### src/rtl/muldiv_pkg.sv
// Shared constants for the HI/LO multiply/divide sequencer: state encodings,
// operation selects and the default operand width.
package muldiv_pkg;

    localparam int unsigned DEFAULT_WIDTH = 32;

    localparam logic OP_MULT = 1'b0;
    localparam logic OP_DIV  = 1'b1;

    typedef enum logic [2:0] {
        ST_IDLE = 3'd0,
        ST_PREP = 3'd1,
        ST_RUN  = 3'd2,
        ST_FIX  = 3'd3,
        ST_DONE = 3'd4
    } state_e;

endpackage

### src/rtl/udiv_step.sv
// One combinational restoring-divide iteration on unsigned magnitudes:
// shift {rem, quot} left by one, trial-subtract the divisor, keep it if it fits.
module udiv_step #(
    parameter int unsigned WIDTH = 32
) (
    input  logic [WIDTH-1:0] rem_i,
    input  logic [WIDTH-1:0] quot_i,
    input  logic [WIDTH-1:0] divisor_i,
    output logic [WIDTH-1:0] rem_c_o,
    output logic [WIDTH-1:0] quot_c_o
);

    logic [WIDTH:0] shifted_c;
    logic [WIDTH:0] divisor_ext_c;
    logic           fits_c;

    assign shifted_c     = {rem_i, quot_i[WIDTH-1]};
    assign divisor_ext_c = {1'b0, divisor_i};
    assign fits_c        = (shifted_c >= divisor_ext_c);

    // rem < divisor before the shift, so the kept value always fits in WIDTH bits
    assign rem_c_o  = fits_c ? WIDTH'(shifted_c - divisor_ext_c) : shifted_c[WIDTH-1:0];
    assign quot_c_o = {quot_i[WIDTH-2:0], fits_c};

endmodule

### src/rtl/muldiv_seq.sv
// Multi-cycle signed multiply/divide sequencer feeding the HI/LO registers.
// Shift-add multiply or restoring divide on magnitudes, then sign correction.
module muldiv_seq
    import muldiv_pkg::*;
#(
    parameter int unsigned WIDTH = DEFAULT_WIDTH
) (
    input  logic             clk_i,
    input  logic             reset_i,
    input  logic             start_i,
    input  logic             op_i,
    input  logic [WIDTH-1:0] a_i,
    input  logic [WIDTH-1:0] b_i,
    output logic             busy_o,
    output logic             done_o,
    output logic             div_zero_o,
    output logic             hilo_w_o,
    output logic [WIDTH-1:0] hi_o,
    output logic [WIDTH-1:0] lo_o
);

    localparam int unsigned CNT_W  = $clog2(WIDTH);
    localparam int unsigned PROD_W = 2 * WIDTH;

    state_e             state_q, state_d;
    logic               op_q, op_d;
    logic [WIDTH-1:0]   a_q, a_d;
    logic [WIDTH-1:0]   b_q, b_d;
    logic               neg_res_q, neg_res_d;
    logic               neg_dvd_q, neg_dvd_d;
    logic [WIDTH-1:0]   acc_q, acc_d;
    logic [WIDTH-1:0]   low_q, low_d;
    logic [WIDTH-1:0]   opnd_q, opnd_d;
    logic [CNT_W-1:0]   cnt_q, cnt_d;
    logic [WIDTH-1:0]   hi_q, hi_d;
    logic [WIDTH-1:0]   lo_q, lo_d;
    logic               busy_q, busy_d;
    logic               done_q, done_d;
    logic               div_zero_q, div_zero_d;
    logic               hilo_w_q, hilo_w_d;

    logic [WIDTH-1:0]   mag_a_c;
    logic [WIDTH-1:0]   mag_b_c;
    logic [WIDTH:0]     mul_sum_c;
    logic [WIDTH-1:0]   div_rem_c;
    logic [WIDTH-1:0]   div_quot_c;
    logic [PROD_W-1:0]  prod_c;
    logic [PROD_W-1:0]  prod_neg_c;

    // Magnitudes; the most negative value maps onto its unsigned bit pattern
    assign mag_a_c = a_q[WIDTH-1] ? WIDTH'(-a_q) : a_q;
    assign mag_b_c = b_q[WIDTH-1] ? WIDTH'(-b_q) : b_q;

    assign mul_sum_c  = {1'b0, acc_q} + (low_q[0] ? {1'b0, opnd_q} : {(WIDTH + 1){1'b0}});
    assign prod_c     = {acc_q, low_q};
    assign prod_neg_c = PROD_W'(-prod_c);

    udiv_step #(
        .WIDTH     (WIDTH)
    ) u_step (
        .rem_i     (acc_q),
        .quot_i    (low_q),
        .divisor_i (opnd_q),
        .rem_c_o   (div_rem_c),
        .quot_c_o  (div_quot_c)
    );

    // State and datapath registers
    always_ff @(posedge clk_i) begin
        if (reset_i) begin
            state_q    <= ST_IDLE;
            op_q       <= 1'b0;
            a_q        <= '0;
            b_q        <= '0;
            neg_res_q  <= 1'b0;
            neg_dvd_q  <= 1'b0;
            acc_q      <= '0;
            low_q      <= '0;
            opnd_q     <= '0;
            cnt_q      <= '0;
            hi_q       <= '0;
            lo_q       <= '0;
            busy_q     <= 1'b0;
            done_q     <= 1'b0;
            div_zero_q <= 1'b0;
            hilo_w_q   <= 1'b0;
        end else begin
            state_q    <= state_d;
            op_q       <= op_d;
            a_q        <= a_d;
            b_q        <= b_d;
            neg_res_q  <= neg_res_d;
            neg_dvd_q  <= neg_dvd_d;
            acc_q      <= acc_d;
            low_q      <= low_d;
            opnd_q     <= opnd_d;
            cnt_q      <= cnt_d;
            hi_q       <= hi_d;
            lo_q       <= lo_d;
            busy_q     <= busy_d;
            done_q     <= done_d;
            div_zero_q <= div_zero_d;
            hilo_w_q   <= hilo_w_d;
        end
    end

    // Next-state, datapath and output strobes
    always_comb begin
        state_d    = state_q;
        op_d       = op_q;
        a_d        = a_q;
        b_d        = b_q;
        neg_res_d  = neg_res_q;
        neg_dvd_d  = neg_dvd_q;
        acc_d      = acc_q;
        low_d      = low_q;
        opnd_d     = opnd_q;
        cnt_d      = cnt_q;
        hi_d       = hi_q;
        lo_d       = lo_q;
        div_zero_d = 1'b0;
        hilo_w_d   = 1'b0;

        unique case (state_q)
            ST_IDLE: begin
                if (start_i) begin
                    op_d      = op_i;
                    a_d       = a_i;
                    b_d       = b_i;
                    neg_res_d = a_i[WIDTH-1] ^ b_i[WIDTH-1];
                    neg_dvd_d = a_i[WIDTH-1];
                    state_d   = ST_PREP;
                end
            end
            ST_PREP: begin
                // Multiply is commutative, so both ops load |a| into the low half
                acc_d  = '0;
                low_d  = mag_a_c;
                opnd_d = mag_b_c;
                cnt_d  = CNT_W'(WIDTH - 1);
                if ((op_q == OP_DIV) && (b_q == '0)) begin
                    div_zero_d = 1'b1;
                    state_d    = ST_DONE;
                end else begin
                    state_d = ST_RUN;
                end
            end
            ST_RUN: begin
                if (op_q == OP_MULT) begin
                    acc_d = mul_sum_c[WIDTH:1];
                    low_d = {mul_sum_c[0], low_q[WIDTH-1:1]};
                end else begin
                    acc_d = div_rem_c;
                    low_d = div_quot_c;
                end
                if (cnt_q == '0) begin
                    state_d = ST_FIX;
                end else begin
                    cnt_d = cnt_q - CNT_W'(1);
                end
            end
            ST_FIX: begin
                if (op_q == OP_MULT) begin
                    {hi_d, lo_d} = neg_res_q ? prod_neg_c : prod_c;
                end else begin
                    // Truncating division: remainder follows the dividend's sign
                    lo_d = neg_res_q ? WIDTH'(-low_q) : low_q;
                    hi_d = neg_dvd_q ? WIDTH'(-acc_q) : acc_q;
                end
                hilo_w_d = 1'b1;
                state_d  = ST_DONE;
            end
            ST_DONE: begin
                state_d = ST_IDLE;
            end
            default: begin
                state_d = ST_IDLE;
            end
        endcase

        busy_d = (state_d != ST_IDLE);
        done_d = (state_d == ST_DONE);
    end

    assign busy_o     = busy_q;
    assign done_o     = done_q;
    assign div_zero_o = div_zero_q;
    assign hilo_w_o   = hilo_w_q;
    assign hi_o       = hi_q;
    assign lo_o       = lo_q;

endmodule

### config.mk
export PLATFORM = asap7
export DESIGN_NAME = muldiv_seq
export DESIGN_NICKNAME = d
export VERILOG_FILES = /design/src/rtl/muldiv_pkg.sv /design/src/rtl/udiv_step.sv /design/src/rtl/muldiv_seq.sv
export SDC_FILE = /design/constraint.sdc
export NUM_CORES = 1
export LEC_CHECK = 0
export BUFFER_PORTS_ARGS = -buffer_cell BUFx4_ASAP7_75t_R
export CAP_MARGIN = 20
export CORE_UTILIZATION = 35
export CORNER = TC
export CTS_BUF_LIST = BUFx8_ASAP7_75t_R
export CTS_CLUSTER_SIZE = 30
export DETAILED_ROUTE_END_ITERATION = 10
export SETUP_SLACK_MARGIN = 20.0
export SKIP_LAST_GASP = 1
export SLEW_MARGIN = 20
export SYNTH_ARGS = -nofsm -noshare
export SYNTH_HDL_FRONTEND = slang
export SYNTH_SLANG_ARGS = --single-unit
### constraint.sdc
# times in ps, capacitances in fF
create_clock -name clk_i -period 1460 [get_ports clk_i]
set_input_delay 292 -clock clk_i [delete_from_list [all_inputs] [get_ports clk_i]]
set_output_delay 292 -clock clk_i [all_outputs]
set_load 2 [all_outputs]
==> results of run 1 <==
==> cells by family after synthesis <==
| logic type | count (synthesis) | synth area share |
|---|---|---|
| AND/OR/NAND/NOR | 786 | 0.2522 |
| XOR/XNOR | 225 | 0.1252 |
| buffers and inverters | 352 | 0.07815 |
| flip-flops | 237 | 0.2388 |
| adder cells (fa/ha/maj) | 33 | 0.01547 |
| AO/OA/AOI/OAI | 760 | 0.2901 |
==> per-stage QoR <==
step	cell area, sq um	setup WS, ps	utilization	instances	power (W)
detailed placement	296.8	774.4	0.3617	2612	0.0005734
global route	304.2	822.9	0.3707	2668	0.0007548
global placement	296.8	778.9	0.3617	2612	0.0005715
CTS	304.2	870.7	0.3707	2668	0.0007313
finish	304.2	824.1	0.3707	2668	0.0007323
floorplan	289.4	848.2	-	2393	0.0005408
==> layer usage <==
metal | vias to the layer above | wire, um | global-route usage
M7 | - | 0 | 0
M6 | 0 | 0 | 0
M5 | 0 | 170 | 0.01386
M4 | 178 | 725 | 0.02066
M3 | 1407 | 3446 | 0.1787
M2 | 12380 | 3069 | 0.2295
M1 | 8415 | - | -
==> worst max-delay path by stage <==
stage                     startpoint         to
after floorplan             low_q[0]  acc_q[31]
after global placement       reset_i  acc_q[30]
after detailed placement     reset_i  acc_q[30]
after CTS                  acc_q[13]  acc_q[20]
after global routing         reset_i  acc_q[30]
final                        reset_i  acc_q[30]
==> registers in the layout (all words and copies together), names as in the netlist, 3 cells and up <==
register	count
acc_q	32
low_q	32
state_q	3
opnd_q	32
a_q	32
lo_o	32
cnt_q	5
b_q	32
hi_o	32
==> power breakdown <==
group | internal, W | switching [W] | total, W
Combinational | 0.000168 | 0.000144 | 0.000312
Clock | 0.0000862 | 0.0000752 | 0.000161
Sequential | 0.000221 | 0.0000374 | 0.000259
Total | 0.000475 | 0.000257 | 0.000732
==> layout by cell type (no fill, tap or decap), drive strengths merged, types with 97 or more instances in the layout <==
| cell type | synthesis | final |
|---|---|---|
| AND2 | 157 | 157 |
| AND3 | 100 | 100 |
| AO21 | 257 | 257 |
| BUF | 199 | 188 |
| DFFHQN | 237 | 237 |
| INV | 153 | 173 |
| NAND2 | 191 | 191 |
| OA21 | 97 | 97 |
| OA211 | 160 | 160 |
| XNOR2 | 188 | 188 |
==> worst min-delay path: cells and delay by family (launching register included) <==
family          cells  cell delay [ps]
compound gates      1                7
flops               1               51
simple gates        1               18
==> cell type report <==
type,count,area share
Sequential cell,237,0.2274
Inverter,153,0.02267
Timing Repair Buffer,152,0.05037
Clock buffer,36,0.02071
Multi-Input combinational cell,1804,0.6497
Tap cell,266,0.02550
Clock inverter,20,0.003595
==> summary.txt, run 1 <==
Run status -> finished clean
Die Area -> 945.7 sq um
I/O Buffers -> 135
Gr usage total -> 0.09114
Unique masters post-synth -> 52
Max Clk Rate -> 1573 MHz
Slew @ Worst Pin -> 265.1 ps
Worst VDD drop -> 887.0 uV
Sequential element share of the synthesized area -> 0.2388
Cell count after synthesis -> 2393
WL/cell -> 2.778 um
Clock tree buffer depth -> 3
DRC -> 0
Primary FF master, synth -> DFFHQNx1
FF-to-FF path depth -> 10
DR iter-0 viols -> 541
Total gr overflow -> 0
Core Area -> 820.7 sq um
Routability-driven placement congestion ratio -> 0.6061
Drt total wl -> 7.411 mm
Hold path start -> hi_o[0]
Initial Util -> 0.3526
PostCTS Resize Cnt -> 0
Largest cells by area after synthesis -> DFFHQNx1 24%, XNOR2x2 9.9%, AO21x1 7.7%
Worst path slowest cell -> BUFx3
Largest net degree at the start of global routing -> 92
Area of the mapped netlist -> 289.4 sq um
Top-count cell post-synth -> AO21x1
Die Height -> 30.75 um
Post-route ant nets -> 0
Setup TNS -> 0 ps
Worst hold path cell count -> 2
Area of the multi-input gates -> 197.6 sq um
FF+latch area -> 69.18 sq um
I/O pin count -> 136
Post-CTS Hold Buffers -> 0
Root buf cell -> BUFx8
Net Count, Synth -> 2463
Vias in the first global route -> 19.91k
Min-Delay Path Class -> register to register
Num CTS Buffers -> 31
Slew Limit Fails -> 0
Critical path fanouts, max -> 91
Vias per cell -> 8.387
Leak pwr -> 295.8 nW
CP max stage delay -> 84 ps
CTS clk-pin slew, worst paths -> 15 ps
Reg-to-Reg Start -> acc_q[10]
Count of final setup violators -> 0
Worst path most repeated cell -> AND3x1
Pwr dens -> 2407 nW/um^2
H-tree depth -> 1
Clock Latency Late Sink -> 91 ps
Fin crit period -> 635.9 ps
Number of diodes -> 0
Area leader, netlist -> DFFHQNx1
Critical Path Sink Type -> register
Fin crit share -> 0.4355
Worst Hold Endpoint -> hi_o[0]
Synthesis-to-finish area growth -> 5.124%
Avg Inst Size Synth -> 0.1209 sq um
Crit path cell chain -> BUFx4, INVx3, BUFx3, AND3x1, OA211x2, AND3x1, AO221x1
Router iterations before antenna repair -> 4
Crit path kind -> primary input to register
Std-Cell Rows -> 106
Clock Skew -> 7.839 ps
Fill cells -> 3983
Post-synth top cells -> 256 x AO21x1, 237 x DFFHQNx1, 191 x NAND2x1
Clk sink count -> 237
Flops & latches, synth -> 237
Setup Fix Bufs, Post-CTS -> 0
RSZ-0062 raised after global routing -> no
WHS -> 62.91 ps
Reg2reg end -> acc_q[20]
Delay-heaviest family, CP -> buffers and inverters
Arrival @ worst endpoint -> 711 ps
First-pass GRT wire length -> 11.05 mm
Die width -> 30.75 um
Worst path bufs/invs -> 3
CTS tree -> built
R2R Setup Slk -> 861 ps
Final Hold Fails -> 0
Yosys warns -> 1
Post-synth top area share -> 0.2388
Max Cap Viol -> 0
Via count -> 22.38k
Synth async-reset ratio -> 0
Share of cells above drive strength 1 -> 0.4022
Final HPWL DP -> 5.423 mm
Worst Setup Start Kind -> primary input
CP Depth -> 7
Max transition margin -> 0.1717
Critical Path RT -> 1535 ps
Nets -> 2449
Power figures use the tool's default switching activity.
==> run 2, diff against run 1 <==
- clock period: 1460 -> 600 ps (I/O delays scaled with it)
==> run 2 against run 1 <==
Core utilization increased by 0.51 points; clock-buffer cell count unchanged; total power increased by 150%; non-clock buffer count grew 43; global-route usage rose by 0.33 points; via count is 1.8% higher; register-to-register slack got worse by 810 ps; setup slack worse by 770 ps.
==> summary.txt, run 2 (synthesized netlist as in run 1, its figures left out) <==
Run status -> finished clean
Root buf cell -> BUFx8
Leak pwr -> 304.9 nW (+3.1%)
Total gr overflow -> 0 (unchanged)
FF-to-FF path depth -> 10 (unchanged)
Setup Fix Bufs, Post-CTS -> 0 (unchanged)
Critical path fanouts, max -> 26 (-71%)
Worst path slowest cell -> DFFHQNx1
Critical Path Sink Type -> register
Min-Delay Path Class -> register to register
Largest net degree at the start of global routing -> 153 (+66%)
Number of diodes -> 0 (unchanged)
Final HPWL DP -> 5.750 mm (+6.0%)
Fin crit period -> 544.0 ps
Die Height -> 30.75 um (unchanged)
Sw Ratio -> 0.3533 (+0.002387)
Slew @ Worst Pin -> 273.6 ps (+8.569 ps)
Fin crit share -> 0.9067
Clk sink count -> 237 (unchanged)
Post-route ant nets -> 0 (unchanged)
Comb pwr share -> 0.440 (+0.014)
Clock network power share -> 0.219 (about the same)
Pwr dens -> 5826 nW/um^2 (+140%)
Fill cells -> 3990 (+0.18%)
Clock Latency Late Sink -> 90 ps (about the same)
R2R Setup Slk -> 56 ps (-805 ps)
Worst hold path cell count -> 2 (unchanged)
Worst path bufs/invs -> 1 (-2)
Total power -> 0.001796 W (+150%)
First-pass GRT wire length -> 11.37 mm (+2.9%)
I/O Buffers -> 135 (unchanged)
CTS tree -> built
Core Area -> 820.7 sq um (unchanged)
Crit path kind -> register to register
Max transition margin -> 0.1449 (-0.02678)
Final Util -> 0.3757 (+0.005064)
Vias in the first global route -> 19.89k (-0.090%)
Commonest non-fill, non-tap cell in the layout -> AO21x1
Count of final setup violators -> 0 (unchanged)
Gr usage total -> 0.09442 (+0.003281)
DRC -> 0 (unchanged)
PostCTS Resize Cnt -> 0 (unchanged)
Finished Layout Cells -> 2710 (+1.6%)
Die width -> 30.75 um (unchanged)
Placed instance count -> 2655 (+1.6%)
Flop pwr share -> 0.340 (-0.013)
CP max stage delay -> 88 ps (+5 ps)
I/O pin count -> 136 (unchanged)
Nets -> 2491 (+1.7%)
Initial Util -> 0.3526 (unchanged)
Critical Path RT -> 673 ps (-862 ps)
Std-Cell Rows -> 106 (unchanged)
Final Hold Fails -> 0 (unchanged)
Setup TNS -> 0 ps (unchanged)
Vias per cell -> 8.408 (+0.25%)
Sw power -> 0.0006346 W (+150%)
Cell Int Power -> 0.001161 W (+140%)
Post-CTS Hold Buffers -> 0 (unchanged)
Crit path cell chain -> INVx1, AO22x1, AO32x1, AO22x1, AO221x1, AO32x1, NOR2x2, AND2x2, OA211x2, OA31x2
Max Clk Rate -> 1838 MHz
Drt total wl -> 7.667 mm (+3.5%)
DR iter-0 viols -> 586 (+8.3%)
Router iterations before antenna repair -> 5 (+1)
Clock Skew -> 7.033 ps (-0.8062 ps)
RSZ-0062 raised after global routing -> no
Arrival @ worst endpoint -> 617 ps (-94 ps)
Clock tree buffer depth -> 3 (unchanged)
Routability-driven placement congestion ratio -> 0.6384 (+5.3%)
Via count -> 22.79k (+1.8%)
Worst Setup Start Kind -> register
Max Cap Viol -> 0 (unchanged)
Share of cells above drive strength 1 -> 0.4149 (+0.01273)
Num CTS Buffers -> 30 (-3.2%)
Synthesis-to-finish area growth -> 6.560%
Most frequent cells in the layout -> 256 x AO21x1, 233 x DFFHQNx1, 191 x NAND2x1
CP Depth -> 10 (+3)
CTS clk-pin slew, worst paths -> 16 ps (about the same)
H-tree depth -> 1 (unchanged)
Die Area -> 945.7 sq um (unchanged)
Worst VDD drop -> 2177 uV (+150%)
Slew Limit Fails -> 0 (unchanged)
WL/cell -> 2.829 um (+1.9%)
Delay-heaviest family, CP -> compound AO/OA/AOI/OAI gates
run 2: final timing paths:
kind / to / start
setup / recovery: acc_q[31] / acc_q[11]
hold reg to reg: hi_o[11] / hi_o[11]
hold / removal: hi_o[11] / hi_o[11]
setup reg to reg: acc_q[31] / acc_q[11]
run 2: tightest hold or removal path, stage by stage (launching register included):
cell and delay [ps]:
DFFHQNx1 51, AO21x1 20, AOI21x1 8
run 2: power by group through the flow:
stage	registers, W	clock network (W)	logic (W)
floorplan	0.000596	0	0.000720
global placement	0.000624	0	0.000781
detailed placement	0.000625	0	0.000783
CTS	0.000610	0.000400	0.000786
global route	0.000614	0.000416	0.000820
finish	0.000611	0.000394	0.000791
run 2: routing by layer:
metal,vias to the layer above,GRT usage,wire length (um)
M1,8502,-,-
M2,12570,0.2372,3159
M3,1499,0.1827,3522
M4,201,0.02135,753
M5,9,0.01749,214
M6,4,0.0002655,4
M7,-,0.001243,12
run 2: layout make-up:
type / instances / area [sq um] / area share
Timing Repair Buffer: 195 / 19.44 / 0.06303
Clock buffer: 36 / 6.299 / 0.02043
Inverter: 153 / 6.896 / 0.02237
Tap cell: 266 / 7.757 / 0.02515
Multi-Input combinational cell: 1804 / 197.7 / 0.6410
Clock inverter: 19 / 1.123 / 0.003641
Sequential cell: 237 / 69.18 / 0.2244
run 2: per-stage QoR:
stage / instance area [sq um] / setup WS [ps] / hold slack [ps]
finish: 308.4 / 56.00 / 66.36
CTS: 308.4 / 70.89 / 62.02
global route: 308.4 / 51.70 / 61.82
floorplan: 289.5 / 21.11 / 61.35
detailed placement: 300.9 / 73.94 / 64.65
global placement: 300.9 / 80.49 / 65.50
==> run 3, diff against run 2 <==
- PLACE_DENSITY: default -> 0.55
- TNS_END_PERCENT: default -> 20
- clock period: 600 -> 440 ps (I/O delays scaled with it)
==> run 3 against run 2 <==
Register-to-register slack worse by 55 ps; via count up 3.4%; clock power up 35%; clock-buffer cell count down 1; largest cell class unchanged; highest routed layer is now M5.
==> summary.txt, run 3 (synthesized netlist as in run 1, its figures left out) <==
Root buf cell -> BUFx8
Crit path cell chain -> OR3x1, FAx1, INVx1, AO21x1, AO21x1, OA21x2, OR3x2, AOI21x1, OR3x2, AO21x1, AND5x1, OA31x2
I/O Buffers -> 135 (unchanged)
First-pass GRT wire length -> 11.90 mm (+4.7%)
WL/cell -> 2.786 um (-1.5%)
Most frequent cells in the layout -> 255 x AO21x1, 232 x DFFHQNx1, 209 x BUFx3
Total gr overflow -> 0 (unchanged)
Num CTS Buffers -> 31 (+3.3%)
Hold path start -> a_i[15]
CP Launch Point -> low_q[0]
Commonest non-fill, non-tap cell in the layout -> AO21x1
Worst path slowest cell -> DFFHQNx3
Critical path fanouts, max -> 4 (-85%)
DRC -> 0 (unchanged)
Gr usage total -> 0.09944 (+0.005017)
Clk sink count -> 237 (unchanged)
Crit path kind -> register to register
RSZ-0062 raised after global routing -> yes
Critical Path RT -> 516 ps (-156 ps)
Worst path most repeated cell -> AO21x1
Number of diodes -> 0 (unchanged)
Fin crit share -> 0.9980 (+0.09135)
Clock tree buffer depth -> 3 (unchanged)
Die Area -> 945.7 sq um (unchanged)
Arrival @ worst endpoint -> 515 ps (-101 ps)
Slew @ Worst Pin -> 225.9 ps (-47.78 ps)
I/O pin count -> 136 (unchanged)
Vias per cell -> 8.150 (-3.1%)
Sw power -> 0.0008910 W (+40%)
Leak pwr -> 341.1 nW (+12%)
Fill cells -> 4169 (+4.5%)
Delay-heaviest family, CP -> simple AND/OR/NAND/NOR gates
Nets -> 2670 (+7.2%)
Max Cap Viol -> 0 (unchanged)
Sw Ratio -> 0.3501 (-0.003235)
Clock Skew -> 7.768 ps (+0.7348 ps)
Via count -> 23.55k (+3.4%)
Die width -> 30.75 um (unchanged)
M4 Wirelength -> 752 um (-0.13%)
Clock network power share -> 0.210 (-0.009)
Drt total wl -> 8.052 mm (+5.0%)
Comb pwr share -> 0.474 (+0.034)
Min-Delay Path Class -> primary input to register
WHS -> 36.32 ps (-30.04 ps)
Post-route ant nets -> 0 (unchanged)
Worst path bufs/invs -> 1 (unchanged)
CTS clk-pin slew, worst paths -> 16 ps (about the same)
Std-Cell Rows -> 106 (unchanged)
Flop pwr share -> 0.317 (-0.023)
Vias in the first global route -> 20.86k (+4.9%)
Max Clk Rate -> 2277 MHz (+24%)
Worst Setup Start Kind -> register
Final HPWL DP -> 6.146 mm (+6.9%)
Dpl ws -> -9.052 ps (-82.99 ps)
DR WL M3 -> 3.773 mm (+7.1%)
Initial Util -> 0.3526 (unchanged)
Final Hold Fails -> 0 (unchanged)
Share of cells above drive strength 1 -> 0.4573 (+0.04242)
Max transition margin -> 0.2942 (+0.1493)
Largest net degree at the start of global routing -> 89 (-42%)
CTS tree -> built
Post-CTS Hold Buffers -> 0 (unchanged)
Fin crit period -> 439.1 ps (-104.9 ps)
WL M2 -> 3.320 mm (+5.1%)
Final Util -> 0.3966 (+0.02087)
Slew Limit Fails -> 0 (unchanged)
DR iter-0 viols -> 661 (+13%)
Cell Int Power -> 0.001654 W (+42%)
CP max stage delay -> 78 ps (-10 ps)
Count of final setup violators -> 0 (unchanged)
Routability-driven placement congestion ratio -> 0.6279 (-1.6%)
Run status -> finished clean
Clock Latency Late Sink -> 91 ps (about the same)
Reg-to-Reg Start -> low_q[0]
Die Height -> 30.75 um (unchanged)
Critical Path Sink Type -> register
Synthesis-to-finish area growth -> 12.48%
Core Area -> 820.7 sq um (unchanged)
H-tree depth -> 1 (unchanged)
Worst VDD drop -> 2372 uV (+9.0%)
Pwr dens -> 7820 nW/um^2 (+34%)
Router iterations before antenna repair -> 5 (unchanged)
Crit path setup slack, layout -> 0.8689 ps (-55.13 ps)
## run 3: cell type report
class / count / area, sq um / area share
clock buffer: 35 / 6.124 / 0.01881
clock inverter: 22 / 1.210 / 0.003718
inverter: 153 / 6.911 / 0.02123
multi-input combinational: 1805 / 197.9 / 0.6081
sequential: 237 / 69.20 / 0.2126
tap: 266 / 7.757 / 0.02383
timing repair buffer: 372 / 36.35 / 0.1117
## run 3: per-layer routing
| layer | up-vias | share of wire | global-route usage |
|---|---|---|---|
| M7 | - | 0 | 0 |
| M1 | 8858 | - | - |
| M4 | 169 | 0.093 | 0.02291 |
| M3 | 1359 | 0.47 | 0.1965 |
| M6 | 0 | 0 | 0 |
| M2 | 13170 | 0.41 | 0.2475 |
| M5 | 0 | 0.025 | 0.01617 |
## run 3: power groups by stage
stage | Sequential [W] | Clock [W] | Combinational [W]
finish | 0.000807 | 0.000533 | 0.00121
global route | 0.000811 | 0.000562 | 0.00125
CTS | 0.000807 | 0.000539 | 0.00118
detailed placement | 0.000827 | 0 | 0.00118
global placement | 0.000826 | 0 | 0.00117
floorplan | 0.000813 | 0 | 0.000986
## run 3: worst paths after layout
check	to	slack, ps	cells after the start
max	acc_q[31]	0.9	12
min	a_q[15]	36	2
max reg2reg	acc_q[31]	0.9	12
min reg2reg	hi_o[0]	65	2
## run 3: through the flow
stage | power, W | instances | TNS, ps | cell area (sq um)
2_1_floorplan | 0.001799 | 2393 | -847.2 | 290.4
3_3_place_gp | 0.001997 | 2818 | -15.29 | 316.1
3_5_place_dp | 0.002003 | 2818 | -16.93 | 316.1
4_1_cts | 0.002531 | 2880 | 0 | 324.4
5_1_grt | 0.002624 | 2890 | -60.03 | 325.5
6_report | 0.002545 | 2890 | 0 | 325.5
## run 3: repair_timing
item / in CTS / in global routing
hold endpoints to repair: 0 / 0
resized for setup: 17 / 10
pin swaps: 11 / 23
setup endpoints to repair: 42 / 54
cloned: 0 / 1
setup buffers: 5 / 9
